$ cat src/rtl/booth_ctrl_pkg.sv
`default_nettype none
// ============================================================================
// Module      : booth_ctrl_pkg
// Description : Shared state encoding and default sizing for the radix-2
//               Booth multiplier controller and its datapath top.
// Revision    : 1.0 - initial release
// ============================================================================
package booth_ctrl_pkg;

  // Default operand width / Booth iteration count shared with the datapath
  localparam int unsigned DEF_ITERATIONS     = 16;
  // Default ITER-state watchdog limit; must exceed the iteration count
  localparam int unsigned DEF_TIMEOUT_CYCLES = 20;

  typedef enum logic [2:0] {
    IDLE    = 3'd0,
    INIT    = 3'd1,
    ITER    = 3'd2,
    CAPTURE = 3'd3,
    DONE    = 3'd4
  } booth_state_t;

endpackage : booth_ctrl_pkg
`default_nettype wire

$ cat src/rtl/booth_controller_iter_watchdog.sv
`default_nettype none
// ============================================================================
// Module      : iter_watchdog
// Description : Saturating cycle counter guarding the Booth ITER state.
//               'expired' is high in the cycle whose increment reaches the
//               limit, so exactly TIMEOUT_CYCLES ITER cycles are allowed.
// Revision    : 1.0 - initial release
// ============================================================================
module iter_watchdog
  import booth_ctrl_pkg::*;
#(
  parameter int unsigned TIMEOUT_CYCLES = DEF_TIMEOUT_CYCLES
) (
  input  logic clk,
  input  logic reset,
  input  logic clear,
  input  logic inc,
  output logic expired
);

  localparam int WD_W = $clog2(TIMEOUT_CYCLES + 1);
  localparam logic [WD_W-1:0] C_LIMIT = WD_W'(TIMEOUT_CYCLES);

  logic [WD_W-1:0] r_cnt;

  // Count ITER cycles; clear has priority and the count never wraps
  always_ff @(posedge clk or negedge reset) begin
    if (!reset) begin
      r_cnt <= '0;
    end else if (clear) begin
      r_cnt <= '0;
    end else if (inc && (r_cnt != C_LIMIT)) begin
      r_cnt <= r_cnt + 1'b1;
    end
  end

  assign expired = (inc && (r_cnt == (C_LIMIT - 1'b1))) || (r_cnt == C_LIMIT);

endmodule : iter_watchdog
`default_nettype wire

$ cat src/rtl/booth_controller.sv
`default_nettype none
// ============================================================================
// Module      : booth_controller
// Description : Sequencing FSM for the radix-2 Booth multiplier datapath.
//               Accepts operands over valid/ready, strobes the datapath
//               through INIT/ITER/CAPTURE and holds the result in DONE until
//               the downstream consumer takes it. A watchdog and a stale
//               count detector qualify the result with out_error.
// Revision    : 1.0 - initial release
// ============================================================================
module booth_controller
  import booth_ctrl_pkg::*;
#(
  parameter int unsigned ITERATIONS     = DEF_ITERATIONS,
  parameter int unsigned TIMEOUT_CYCLES = DEF_TIMEOUT_CYCLES
) (
  input  logic clk,
  input  logic reset,
  input  logic in_valid,
  output logic in_ready,
  input  logic count,
  output logic load,
  output logic enable_A,
  output logic enable_B,
  output logic load_PP,
  output logic enable_PP,
  output logic load_P,
  output logic out_valid,
  output logic out_error,
  input  logic out_ready
);

  // A watchdog limit not above the iteration count would abort every good
  // multiply, so such a setting is pulled up to the smallest usable value.
  localparam int unsigned C_TIMEOUT =
    (TIMEOUT_CYCLES > ITERATIONS) ? TIMEOUT_CYCLES : (ITERATIONS + 1);

  booth_state_t r_state;
  booth_state_t w_next_state;
  logic         r_err;
  logic         w_next_err;
  logic         r_first;
  logic         w_expired;

  logic r_in_ready;
  logic r_load_pp;
  logic r_enable_pp;
  logic r_load_p;
  logic r_out_valid;
  logic r_out_error;

  iter_watchdog #(
    .TIMEOUT_CYCLES (C_TIMEOUT)
  ) u_watchdog (
    .clk     (clk),
    .reset   (reset),
    .clear   (r_state == INIT),
    .inc     (r_state == ITER),
    .expired (w_expired)
  );

  // Next-state and error-flag decision
  always_comb begin
    w_next_state = r_state;
    w_next_err   = r_err;
    case (r_state)
      IDLE: begin
        if (in_valid && r_in_ready) begin
          w_next_state = INIT;
          w_next_err   = 1'b0;
        end
      end
      INIT: begin
        w_next_state = ITER;
      end
      ITER: begin
        // A count already high on the first ITER cycle is left over from an
        // earlier operation; a count that arrives with the timeout still wins.
        if (count) begin
          w_next_state = CAPTURE;
          if (r_first) begin
            w_next_err = 1'b1;
          end
        end else if (w_expired) begin
          w_next_state = CAPTURE;
          w_next_err   = 1'b1;
        end
      end
      CAPTURE: begin
        w_next_state = DONE;
      end
      DONE: begin
        if (out_ready) begin
          w_next_state = IDLE;
        end
      end
      default: begin
        w_next_state = IDLE;
      end
    endcase
  end

  // State, error flag and Moore outputs registered from the next state
  always_ff @(posedge clk or negedge reset) begin
    if (!reset) begin
      r_state     <= IDLE;
      r_err       <= 1'b0;
      r_first     <= 1'b0;
      r_in_ready  <= 1'b0;
      r_load_pp   <= 1'b0;
      r_enable_pp <= 1'b0;
      r_load_p    <= 1'b0;
      r_out_valid <= 1'b0;
      r_out_error <= 1'b0;
    end else begin
      r_state     <= w_next_state;
      r_err       <= w_next_err;
      r_first     <= (r_state == INIT);
      r_in_ready  <= (w_next_state == IDLE);
      r_load_pp   <= (w_next_state == INIT);
      r_enable_pp <= (w_next_state == ITER);
      r_load_p    <= (w_next_state == CAPTURE);
      r_out_valid <= (w_next_state == DONE);
      r_out_error <= (w_next_state == DONE) && w_next_err;
    end
  end

  // Operand load strobes fire on the accept cycle only; gating with the
  // registered ready keeps them low in reset and the cycle after release.
  assign load      = in_valid && r_in_ready;
  assign enable_A  = in_valid && r_in_ready;
  assign enable_B  = in_valid && r_in_ready;

  assign in_ready  = r_in_ready;
  assign load_PP   = r_load_pp;
  assign enable_PP = r_enable_pp;
  assign load_P    = r_load_p;
  assign out_valid = r_out_valid;
  assign out_error = r_out_error;

endmodule : booth_controller
`default_nettype wire

$ cat config.mk
export PLATFORM = asap7
export DESIGN_NAME = booth_controller
export DESIGN_NICKNAME = d
export VERILOG_FILES = /design/src/rtl/booth_ctrl_pkg.sv /design/src/rtl/booth_controller_iter_watchdog.sv /design/src/rtl/booth_controller.sv
export SDC_FILE = /design/constraint.sdc
export NUM_CORES = 1
export LEC_CHECK = 0
export ABC_CLOCK_PERIOD_IN_PS = 200
export BUFFER_PORTS_ARGS = -buffer_cell BUFx2_ASAP7_75t_R
export CAP_MARGIN = 5
export CORE_UTILIZATION = 40
export CORNER = BC
export CTS_BUF_LIST = BUFx8_ASAP7_75t_R
export CTS_CLUSTER_SIZE = 20
export DETAILED_ROUTE_END_ITERATION = 12
export HOLD_SLACK_MARGIN = 3.0
export SETUP_SLACK_MARGIN = 40.0
export SYNTH_ARGS = -nofsm -noshare
export SYNTH_HDL_FRONTEND = slang
export SYNTH_SLANG_ARGS = --single-unit
$ cat constraint.sdc
# times in ps, capacitances in fF
create_clock -name clk -period 200 [get_ports clk]
set_input_delay 40 -clock clk [delete_from_list [all_inputs] [get_ports clk]]
set_output_delay 40 -clock clk [all_outputs]
set_load 2 [all_outputs]
After elaboration in Yosys (flattened, before gate mapping)
Index checks and enable logic that the tools add are counted.
W data, S select, Z words.
{"block": "totals", "reg_bits": 16, "latchBits": 0, "ram_bits": 0, "mem_bits_ro": 0, "input_bits": 5, "output_inout_bits": 9, "elab_cells": 42, "mem_count": 0}
{"block": "classes", "n_addsub": 1, "multipliers": 0, "div_mod_pow": 0, "magnitude_cmp": 0, "eq_ne": 11, "shifts": 0, "n_mux": 12, "bitwise_logic": 0, "n_reduce_logical": 8}
{"cell": "$pmux W3 S5", "n": 1}
{"cell": "$eq A3 B2 Y1 const B", "n": 4}
{"cell": "$mux W3", "n": 4}
{"cell": "$eq A5 B5 Y1 const B", "n": 2}
{"cell": "$mux W5", "n": 2}
{"cell": "$eq A3 B1 Y1 const B", "n": 2}
{"cell": "$eq A3 B3 Y1 const B", "n": 2}
{"cell": "$logic_not A3 Y1", "n": 2}
{"cell": "$add A5 B1 Y5 const B", "n": 1}
{"cell": "$ne A5 B5 Y1 const B", "n": 1}
{"cell": "$logic_and A1 B1 Y1", "n": 4}
{"cell": "$mux W1", "n": 4}
{"cell": "$pmux W1 S2", "n": 1}
{"cell": "$reduce_bool A2 Y1", "n": 1}
{"cell": "$logic_or A1 B1 Y1", "n": 1}

Depth between registers and ports, before layout
Gate-level depths: netlist (run 1).
{"block": "depth", "ltp_word": 8, "depth_mapped": 6, "mapped_depth_nobuf": 5}

Cells and area by module
From an unflattened synthesis (run 1), not the netlist that was laid out.
{"block": "unflattened", "cells_unflattened": 78, "hier_area_um2": 11.416}
{"mod": "booth_controller", "n_inst": 1, "cells_each": 50, "area_per_inst_um2": 7.305, "seq_area_each_um2": 3.791}
{"mod": "iter_watchdog", "n_inst": 1, "cells_each": 28, "area_per_inst_um2": 4.112, "seq_area_each_um2": 1.895}

Worst setup path before layout (run 1)
Ideal clock, no wire load.
{"block": "synth_timing", "kind": "reg2reg", "from": "reg, netlist name out_valid", "to": "reg u_watchdog.r_cnt[3]", "setup_ps": 14.6, "arrival_ps": 167.8, "required_ps": 185.4, "setup_slack_ps": 17.6, "stages_incl_launch_ff": 6, "n_path_buf": 0, "synth_period_minus_slack_ps": 182.4, "cell_sequence": "DFFASRHQNx1 INVx4 OR3x2 OR4x1 XOR2x2 AND2x4"}
{"element": "end signal: assignment", "line": "booth_controller_iter_watchdog.sv:33", "source": "r_cnt <= r_cnt + 1'b1;"}
{"element": "end: declaration", "line": "booth_controller_iter_watchdog.sv:24", "source": "logic [WD_W-1:0] r_cnt;"}

==> results of run 1 <==
==> per-layer routing <==
| layer | part of all wire (%) | vias to the layer above | global-route usage (%) |
|---|---|---|---|
| M1 | - | 270 | - |
| M2 | 36 | 366 | 8.70 |
| M3 | 51 | 34 | 9.75 |
| M4 | 7.4 | 13 | 2.09 |
| M5 | 4.9 | 0 | 1.79 |
| M6 | 0 | 0 | 0 |
| M7 | 0 | - | 0 |
==> final timing paths <==
check	startpoint	end	slack (ps)	depth (start not counted)
setup / recovery	out_valid$_DFF_PN0_	u_watchdog.r_cnt[3]$_DFFE_PN0P_	31	5
hold / removal	reset	u_watchdog.r_cnt[1]$_DFFE_PN0P_	12	1
setup reg to reg	out_valid$_DFF_PN0_	u_watchdog.r_cnt[3]$_DFFE_PN0P_	31	5
hold reg to reg	r_err$_DFF_PN0_	out_error$_DFF_PN0_	42	1
max in group asynchronous	reset	r_err$_DFF_PN0_	179	1
min in group clk	count	load_P$_DFF_PN0_	25	2
==> power by group through the flow <==
stage | clock network [mW] | logic, mW | registers [mW]
6_report | 0.107 | 0.210 | 0.171
5_1_grt | 0.112 | 0.221 | 0.174
4_1_cts | 0.108 | 0.207 | 0.171
3_5_place_dp | 0 | 0.190 | 0.175
3_3_place_gp | 0 | 0.191 | 0.174
2_1_floorplan | 0 | 0.153 | 0.173
==> stage by stage <==
| stage | hold slack, ps | std cells | utilization [%] | instance area [um2] | worst slack, ps |
|---|---|---|---|---|---|
| floorplan | 23.1 | 83 | - | 11.1 | 22.3 |
| global route | 12.8 | 138 | 56.3 | 13.9 | 28.1 |
| global placement | 42.6 | 130 | 52.5 | 12.9 | 20.9 |
| finish | 11.7 | 138 | 56.3 | 13.9 | 31.1 |
| detailed placement | 43.3 | 130 | 52.5 | 12.9 | 19.5 |
| CTS | 12.5 | 137 | 55.9 | 13.8 | 27.1 |
==> state kept, by name, summed over array words and instances (netlist names) <==
register	cells
enable_PP	1
in_ready	1
load_P	1
load_PP	1
out_error	1
out_valid	1
r_err	1
r_first	1
r_state	2
u_watchdog.r_cnt	5
==> cell type report <==
| cell class | instances | area [um2] |
|---|---|---|
| Clock buffer | 3 | 0.525 |
| Clock inverter | 1 | 0.0437 |
| Fill cell | 140 | 10.8 |
| Inverter | 13 | 0.612 |
| Multi-Input combinational cell | 37 | 3.91 |
| Sequential cell | 15 | 5.69 |
| Tap cell | 36 | 1.05 |
| Tie cell | 15 | 0.656 |
| Timing Repair Buffer | 18 | 1.40 |
==> cells in the final DEF, fill, tap and decap left out, types with 2 or more instances in the layout <==
cell,count
BUFx3,6
AND2x2,4
OR3x1,3
OAI21x1,2
OA21x2,3
BUFx2,12
TIEHIx1,15
AO21x1,4
BUFx8,3
AND3x1,3
AOI211x1,3
INVx1,13
DFFASRHQNx1,15
NAND2x1,3
NOR2x1,3
==> cell families (layout without fill, tap and decap cells) <==
kind of cell,Yosys count,in the layout
and+or+nand+nor,24,24
buffers and inverters,16,35
DFF,15,15
AOI/OAI and AO/OA,12,12
other,1,15
xor gates and xnor gates,1,1
==> what timing repair did <==
item | CTS | global route
setup buffers | 3 | 1
hold buffers | 0 | 0
resized for setup | 0 | 1
gates cloned | 0 | 0
setup endpoints to repair | 2 | 3
pin swaps | 3 | 3
==> worst reg2reg max path: cells and delay by family, from the launching register on <==
family | cells | stage delay, ps
DFF | 1 | 50
buffers and inverters | 1 | 7
xor gates and xnor gates | 1 | 29
and+or+nand+nor | 3 | 70
==> impl_metrics.toml, run 1 <==
[outcome]
status = "complete, no violations"

[setup_path]
worstPathRequired_ps = 220
max_stage_delay_ps = 50
crit_type = "flop to flop"
cp_top_family = "simple AND/OR/NAND/NOR gates"
cp_num_buf_inv = 1
crit_arrival_ps = 189
slowest_stage = "DFFASRHQNx1"
worstSetupStartpointType = "flop"
critPathMaxFanout = 4
cp-end-kind = "flop"
path_cells = "INVx4 > OR3x2 > OR4x1 > XOR2x2 > AND2x4"

[yosys]
ys_top_cells_by_area = "DFFASRHQNx1, AOI211x1, INVx1"
syn_avg_cell_area_um2 = 0.152
synth-seq-cells = 15
synth.most_common_cell = "DFFASRHQNx1"
synth_xor_area_share_pct = 1.53
async_flop_share_pct = 100
yosysWarnings = 1
synth_compound_area_share_pct = 13.5
synth_top_area_share_pct = 54.2
synth_comb_area_leader = "simple AND/OR/NAND/NOR gates"
ys_top_cells_by_count = "DFFASRHQNx1, INVx1, AND2x2, AO21x1"
syn_area_um2 = 10.5
synth_simple_gate_area_share_pct = 22.3
seq_area_frac_synth_pct = 54.2
ys.flop_type = "DFFASRHQNx1"
synth-adder-area-share_pct = 0
synthCells = 69
yosys.area.top_type = "DFFASRHQNx1"
ys_types = 24

[cts]
cts_inserted_buffers = 3
cts.sink_count = 15
clk_latency_ps = 33
h-tree-depth = 1
clock_path_buffers = 2
cts_tree = "done"
ctsRootBufferMaster = "BUFx8"
path_clk_slew_ps = 10

[flow_run]
maxCapViolCount = 0

[layout]
area_growth_syn_to_layout_pct = 32.4
nNetsFinal = 108
drive_gt1_share_pct = 35.3
antennaDiodeCount = 0

[floorplan]
die-area_um2 = 50.7
fp.dieH_um = 7.12
row_count = 18
core-area_um2 = 24.7
start_util_pct = 42.5
die_w_um = 7.12
io_pins = 14

[power]
p_per_area_nw_per_um2 = 35200
p_clk_share_pct = 22.0
power.total_mw = 0.489
ir_worst_vdd_mv = 11.1
comb_power_share_pct = 43.0
seq_power_share_pct = 35.1
switching_share_pct = 35.5
p_int_mw = 0.315
switchingPower_mw = 0.173
p_leak_nw = 6.30

[sta]
rsz0062_at_grt = "true"
period_needed_ps = 169
setup-tns-final_ps = 0
fin_skew_ps = 1.17
finalHoldViolCount = 0
tightest_slew_ps = 47.6
finalSetupViolations = 0
slew_headroom_pct = 85.1
period_share_pct = 84.4
max_freq_mhz = 5920
slew_viol_final = 0

[global_route]
grt_overflow = 0
grt_pass1_wl_um = 292
grt.total_usage_pct = 4.59
grt_pass1_vias = 692
grt_max_degree = 16

[routing]
ant_nets = 0
drcViolationCount = 0
route.m3.wl_um = 82
vias_per_cell = 4.95
dr.pass1.iters = 2
routed_wl_um = 162
wl_per_cell_um = 1.17
drt_iter0_markers = 2
vias = 683
m4_length_um = 12
m2_length_um = 58

[place]
portBuffers = 13
place_hpwl_um = 124
gp_congestion = 0.468

[worst_hold_path]
holdCritPathClass = "input pin to asynchronous set/reset pin"
No activity file was read; power rests on OpenSTA's default activity.
==> inputs of run 2 (changes only) <==
--- a/config.mk
+++ b/config.mk
@@ -5,7 +5,8 @@
 export SDC_FILE = /design/constraint.sdc
 export NUM_CORES = 1
 export LEC_CHECK = 0
-export ABC_CLOCK_PERIOD_IN_PS = 200
+export ABC_AREA = 1
+export ABC_CLOCK_PERIOD_IN_PS = 160
 export BUFFER_PORTS_ARGS = -buffer_cell BUFx2_ASAP7_75t_R
 export CAP_MARGIN = 5
 export CORE_UTILIZATION = 40
==> constraint.sdc (replaced) <==
# times in ps, capacitances in fF
create_clock -name clk -period 160 [get_ports clk]
set_input_delay 32 -clock clk [delete_from_list [all_inputs] [get_ports clk]]
set_output_delay 32 -clock clk [all_outputs]
set_load 2 [all_outputs]
==> run 2 against run 1 <==
  * First-iteration DRC count rose to 12 times the previous value
  * Fmax up 15%
  * Routed wire length up 15%
  * Clock power increased by 28%
  * Design area is 23% higher
  * Critical path depth increased by 1
  * Power is 82% higher
  * Via count increased by 13%
==> impl_metrics.toml, run 2 <==
[layout]
final_common_cell = "BUFx3"
regMostFlops = "u_watchdog.r_cnt"
antennaDiodeCount = 0
largest_reg_flops = 5
drive_gt1_share_pct = 44.5
utilization_pct = 58.0
top_regs = "u_watchdog.r_cnt (5), r_state (2)"
nNetsFinal = 125
area_growth_syn_to_layout_pct = 40.5
final_cell_mix = "BUFx3, DFFASRHQNx1, TIEHIx1"

[routing]
m4_length_um = 13
dr.pass1.iters = 2
drcViolationCount = 0
drt_iter0_markers = 24
ant_nets = 0
route.m3.wl_um = 91
routed_wl_um = 187
wl_per_cell_um = 1.18
vias = 775
vias_per_cell = 4.87
m2_length_um = 74

[setup_path]
worstPathRequired_ps = 180
r2r_cells = 6
cp_top_family = "flip-flops"
crit-reg2reg-launch = "r_state[1]$_DFF_PN0_"
worstSetupStartpointType = "flop"
reg2reg_slack_ps = 14
critPathMaxFanout = 5
cp-end-kind = "flop"
crit_arrival_ps = 166
cp_num_buf_inv = 2
slowest_stage = "DFFASRHQNx1"
path_cells = "INVx2 > AND3x4 > INVx2 > AOI21x1 > NAND2x2 > AOI21x1"
crit_type = "flop to flop"
max_stage_delay_ps = 48
worstReg2RegEnd = "out_error$_DFF_PN0_"

[yosys]
ys.flop_type = "DFFASRHQNx1"
yosys.area.top_type = "DFFASRHQNx1"
async_flop_share_pct = 100
synth-seq-cells = 15
ys_top_cells_by_area = "DFFASRHQNx1, OAI21x1, NAND2x1"
seq_area_frac_synth_pct = 46.8
synth_comb_area_leader = "simple AND/OR/NAND/NOR gates"
yosysWarnings = 1
synth_compound_area_share_pct = 15.8
synth_xor_area_share_pct = 0
syn_avg_cell_area_um2 = 0.152
synth.most_common_cell = "DFFASRHQNx1"
synth_top_area_share_pct = 46.8
synth_simple_gate_area_share_pct = 27.2
syn_area_um2 = 12.2
ys_types = 25
synth-adder-area-share_pct = 0
synthCells = 80
ys_top_cells_by_count = "DFFASRHQNx1, INVx1, NAND2x1"

[floorplan]
die_w_um = 7.51
start_util_pct = 41.3
io_pins = 14
die-area_um2 = 56.4
fp.dieH_um = 7.51
row_count = 20
core-area_um2 = 29.5

[cts]
cts_inserted_buffers = 3
clock_path_buffers = 2
cts.sink_count = 15
cts_tree = "done"
cts_hold_buf = 0
h-tree-depth = 1
path_clk_slew_ps = 10
ctsRootBufferMaster = "BUFx8"
clk_latency_ps = 33

[sta]
finalWorstSetupSlack_ps = 13.6
period_needed_ps = 146
max_freq_mhz = 6830
setup-tns-final_ps = 0
slew_headroom_pct = 85.2
finalHoldViolCount = 0
tightest_slew_ps = 47.4
fin_skew_ps = 0.874
period_share_pct = 91.5
slew_viol_final = 0
finalSetupViolations = 0
rsz0062_at_grt = "true"

[global_route]
grt_pass1_vias = 779
grt_overflow = 0
m3_usage_pct = 9.13
m2_usage_pct = 9.81
busiest_layer = "M2"
grt_pass1_wl_um = 331
gr-usage-m4_pct = 1.44
grt_max_degree = 16
grt.total_usage_pct = 4.64

[power]
p_leak_nw = 9.27
p_per_area_nw_per_um2 = 52000
ir_worst_vdd_mv = 21.8
power.total_mw = 0.889

[worst_hold_path]
holdCritPathClass = "input pin to asynchronous set/reset pin"

[place]
portBuffers = 13
gp_congestion = 0.459
dp_slack_ps = 8.02
place_hpwl_um = 145

[outcome]
status = "complete, no violations"

[flow_run]
maxCapViolCount = 0
[run 2: changes by cell type in the layout (fill, tap and decap cells not counted), moves of 4 or more]
| cell | change |
|---|---|
| OAI21x1 | +4 |
| INVx2 | +6 |
| AOI21x1 | +5 |
| BUFx3 | +10 |
| INVx1 | -5 |
| BUFx6f | +5 |
| BUFx2 | -8 |
[run 2: worst register-to-register path, stage delays in order (launching register included)]
cell and delay, ps:
DFFASRHQNx1 48, INVx2 9, AND3x4 26, INVx2 7, AOI21x1 23, NAND2x2 11
AOI21x1 9
[run 2: timing repair]
item | CTS | global route
hold endpoints to repair | 0 | 0
setup buffers | 7 | 1
gates resized for setup | 15 | 12
endpoints found under the setup margin | 22 | 23
pin swaps | 10 | 12
[run 2: report_power, final]
part | internal [mW] | switching [mW] | total, mW | leakage, nW
Combinational | 0.247 | 0.263 | 0.510 | 7.16
Sequential | 0.202 | 0.0400 | 0.242 | 1.62
Clock | 0.0868 | 0.0502 | 0.137 | 0.489
Total | 0.536 | 0.353 | 0.889 | 9.27
[run 2: logic make-up (layout without fill, tap and decap cells)]
logic type | Yosys count | after routing
and+or+nand+nor | 28 | 28
DFF | 15 | 15
AOI/OAI and AO/OA | 17 | 17
other | 1 | 15
buffers and inverters | 19 | 44
[run 2: area by class of cell]
cell class                      count  area (um2)
Tap cell                           40        1.17
Multi-Input combinational cell     45        5.72
Clock buffer                        3       0.525
Clock inverter                      1      0.0583
Timing Repair Buffer               25        2.42
Sequential cell                    15        5.69
Fill cell                         164        12.4
Inverter                           15       0.860
Tie cell                           15       0.656
[run 2: worst max path at each step]
| stage | from | endpoint | cells after the start | slack, ps |
|---|---|---|---|---|
| after CTS | u_watchdog.r_cnt[0]$_DFFE_PN0P_ | u_watchdog.r_cnt[4]$_DFFE_PN0P_ | 5 | 14 |
| after global placement | u_watchdog.r_cnt[0]$_DFFE_PN0P_ | u_watchdog.r_cnt[4]$_DFFE_PN0P_ | 5 | 11 |
| after floorplan | u_watchdog.r_cnt[0]$_DFFE_PN0P_ | u_watchdog.r_cnt[4]$_DFFE_PN0P_ | 6 | 15 |
| after global routing | r_state[1]$_DFF_PN0_ | out_error$_DFF_PN0_ | 6 | 9 |
| final | r_state[1]$_DFF_PN0_ | out_error$_DFF_PN0_ | 6 | 14 |
| after detailed placement | u_watchdog.r_cnt[0]$_DFFE_PN0P_ | u_watchdog.r_cnt[4]$_DFFE_PN0P_ | 5 | 8 |
[run 2: routing by layer]
metal / up-vias / share of wire [%]
M6: 0 / 0
M2: 423 / 40
M3: 32 / 49
M7: - / 0
M1: 309 / -
M5: 0 / 4.3
M4: 11 / 7.0
[run 2: per-stage QoR]
| step | hold WS [ps] | cell area, um2 | std cells |
|---|---|---|---|
| floorplan | 15.1 | 12.9 | 94 |
| global route | 4.28 | 17.1 | 159 |
| global placement | 37.6 | 15.0 | 147 |
| finish | 3.64 | 17.1 | 159 |
| detailed placement | 37.5 | 15.0 | 147 |
| CTS | 4.16 | 16.6 | 158 |
==> inputs of run 3 (changes only) <==
--- a/config.mk
+++ b/config.mk
@@ -7,13 +7,13 @@
 export LEC_CHECK = 0
 export ABC_AREA = 1
 export ABC_CLOCK_PERIOD_IN_PS = 160
-export BUFFER_PORTS_ARGS = -buffer_cell BUFx2_ASAP7_75t_R
 export CAP_MARGIN = 5
 export CORE_UTILIZATION = 40
 export CORNER = BC
 export CTS_BUF_LIST = BUFx8_ASAP7_75t_R
 export CTS_CLUSTER_SIZE = 20
 export DETAILED_ROUTE_END_ITERATION = 12
+export DONT_BUFFER_PORTS = 1
 export HOLD_SLACK_MARGIN = 3.0
 export SETUP_SLACK_MARGIN = 40.0
 export SYNTH_ARGS = -nofsm -noshare
==> run 3 against run 2 <==
  * Routed wire length fell by 2.7%
  * Sequential power barely moved
  * Utilization fell by 3.1 points
  * Global-route usage did not move
  * Worst hold slack got worse by 0.61 ps
  * Critical path type unchanged
  * Fmax rose by 0.36%
  * Sequential cell count did not move
  * Critical path depth fell by 1
==> impl_metrics.toml, run 3 (same netlist as run 2, synthesis figures left out) <==
[outcome]
status = "complete, no violations"

[routing]
drcViolationCount = 0
drt_iter0_markers = 6
dr.pass1.iters = 3
vias = 728
wl_per_cell_um = 1.22
ant_nets = 0
vias_per_cell = 4.89
routed_wl_um = 182

[setup_path]
crit-reg2reg-launch = "r_state[1]$_DFF_PN0_"
critPathMaxFanout = 6
reg2reg_slack_ps = 14
crit_arrival_ps = 165
r2r_cells = 5
crit_type = "flop to flop"
worstSetupStartpointType = "flop"
worstReg2RegEnd = "u_watchdog.r_cnt[4]$_DFFE_PN0P_"
cp-end-kind = "flop"
worstPathRequired_ps = 180

[sta]
tightest_slew_ps = 47.7
slew_headroom_pct = 85.1
setup-tns-final_ps = 0
finalSetupViolations = 0
rsz0062_at_grt = "true"
period_share_pct = 91.2
max_freq_mhz = 6850
fin_skew_ps = 1.23
finalHoldViolCount = 0
slew_viol_final = 0
period_needed_ps = 146
hold_ws_ps = 3.03

[floorplan]
core-area_um2 = 29.5
start_util_pct = 41.3
die_w_um = 7.51
row_count = 20
io_pins = 14
fp.dieH_um = 7.51
die-area_um2 = 56.4

[layout]
area_growth_syn_to_layout_pct = 33.1
largest_reg_flops = 5
fill_cells = 149
antennaDiodeCount = 0
drive_gt1_share_pct = 40.4
regMostFlops = "u_watchdog.r_cnt"
nNetsFinal = 115
top_regs = "u_watchdog.r_cnt (5), r_state (2)"
final_cell_mix = "DFFASRHQNx1, TIEHIx1, BUFx3"

[worst_hold_path]
holdCritPathClass = "input pin to asynchronous set/reset pin"

[global_route]
grt_overflow = 0
grt_pass1_wl_um = 330
grt_max_degree = 16
grt.total_usage_pct = 4.64
grt_pass1_vias = 742

[place]
gp_congestion = 0.468
place_hpwl_um = 141
portBuffers = 0

[cts]
cts_tree = "done"
path_clk_slew_ps = 10
cts.sink_count = 15
cts_inserted_buffers = 3
clk_latency_ps = 33
h-tree-depth = 1
ctsRootBufferMaster = "BUFx8"
clock_path_buffers = 2

[flow_run]
maxCapViolCount = 0

[power]
ir_worst_vdd_mv = 21.5
p_leak_nw = 8.67
p_per_area_nw_per_um2 = 53100
==> run 3: cell types whose count changed in the layout (fill, tap and decap cells not counted) <==
| cell | previous run | this run |
|---|---|---|
| INVx1 | 8 | 7 |
| BUFx6f | 5 | 3 |
| BUFx2 | 4 | 1 |
| BUFx3 | 16 | 11 |
| INVx4 | 0 | 1 |
==> run 3: worst max path at each step <==
stage	end	slack (ps)	cells past startpoint	startpoint
6_report	u_watchdog.r_cnt[4]$_DFFE_PN0P_	14	5	r_state[1]$_DFF_PN0_
5_1_grt	out_error$_DFF_PN0_	10	5	u_watchdog.r_cnt[1]$_DFFE_PN0P_
4_1_cts	out_error$_DFF_PN0_	15	5	u_watchdog.r_cnt[1]$_DFFE_PN0P_
3_5_place_dp	u_watchdog.r_cnt[4]$_DFFE_PN0P_	9	5	u_watchdog.r_cnt[0]$_DFFE_PN0P_
3_3_place_gp	u_watchdog.r_cnt[4]$_DFFE_PN0P_	11	5	u_watchdog.r_cnt[0]$_DFFE_PN0P_
2_1_floorplan	u_watchdog.r_cnt[4]$_DFFE_PN0P_	15	6	u_watchdog.r_cnt[0]$_DFFE_PN0P_
==> run 3: metrics by stage <==
| step | util [%] | total power [mW] | cell area (um2) | worst slack (ps) | cells |
|---|---|---|---|---|---|
| after floorplan | - | 0.592 | 12.9 | 14.5 | 94 |
| after global placement | 47.7 | 0.615 | 14.0 | 11.2 | 134 |
| after detailed placement | 47.7 | 0.620 | 14.0 | 9.43 | 134 |
| after CTS | 54.3 | 0.847 | 16.0 | 15.5 | 149 |
| after global routing | 55.0 | 0.891 | 16.2 | 10.2 | 149 |
| final | 55.0 | 0.860 | 16.2 | 14.1 | 149 |
==> run 3: worst max-delay path, stage by stage (launching register included) <==
cell	delay, ps
DFFASRHQNx1	45
BUFx3	17
AND3x2	31
INVx4	12
AND2x2	18
OAI21x1	8
==> run 3: layout make-up <==
class	instances	area [um2]	share of cell area, %
Inverter	15	0.904	5.59
Clock buffer	3	0.525	3.24
Timing Repair Buffer	15	1.47	9.10
Tap cell	40	1.17	7.21
Multi-Input combinational cell	45	5.72	35.3
Sequential cell	15	5.69	35.1
Tie cell	15	0.656	4.05
Clock inverter	1	0.0583	0.360
==> run 3: layer usage <==
metal / GRT usage [%] / vias to the layer above / routed length (um)
M7: 0 / - / 0
M6: 0 / 0 / 0
M5: 2.64 / 0 / 10
M4: 1.58 / 11 / 12
M3: 8.63 / 29 / 87
M2: 10.1 / 399 / 71
M1: - / 289 / -
==> run 3: timing repair <==
item | 4_1_cts | 5_1_grt
gates resized for setup | 9 | 5
endpoints found under the setup margin | 18 | 19
hold buffers | 1 | 0
setup buffers | 10 | 0
pin swaps | 5 | 5
hold endpoints to repair | 15 | 0
==> run 3: power by group <==
group,switching (mW),internal (mW)
combinational,0.260,0.221
sequential,0.0385,0.202
clock,0.0511,0.0868
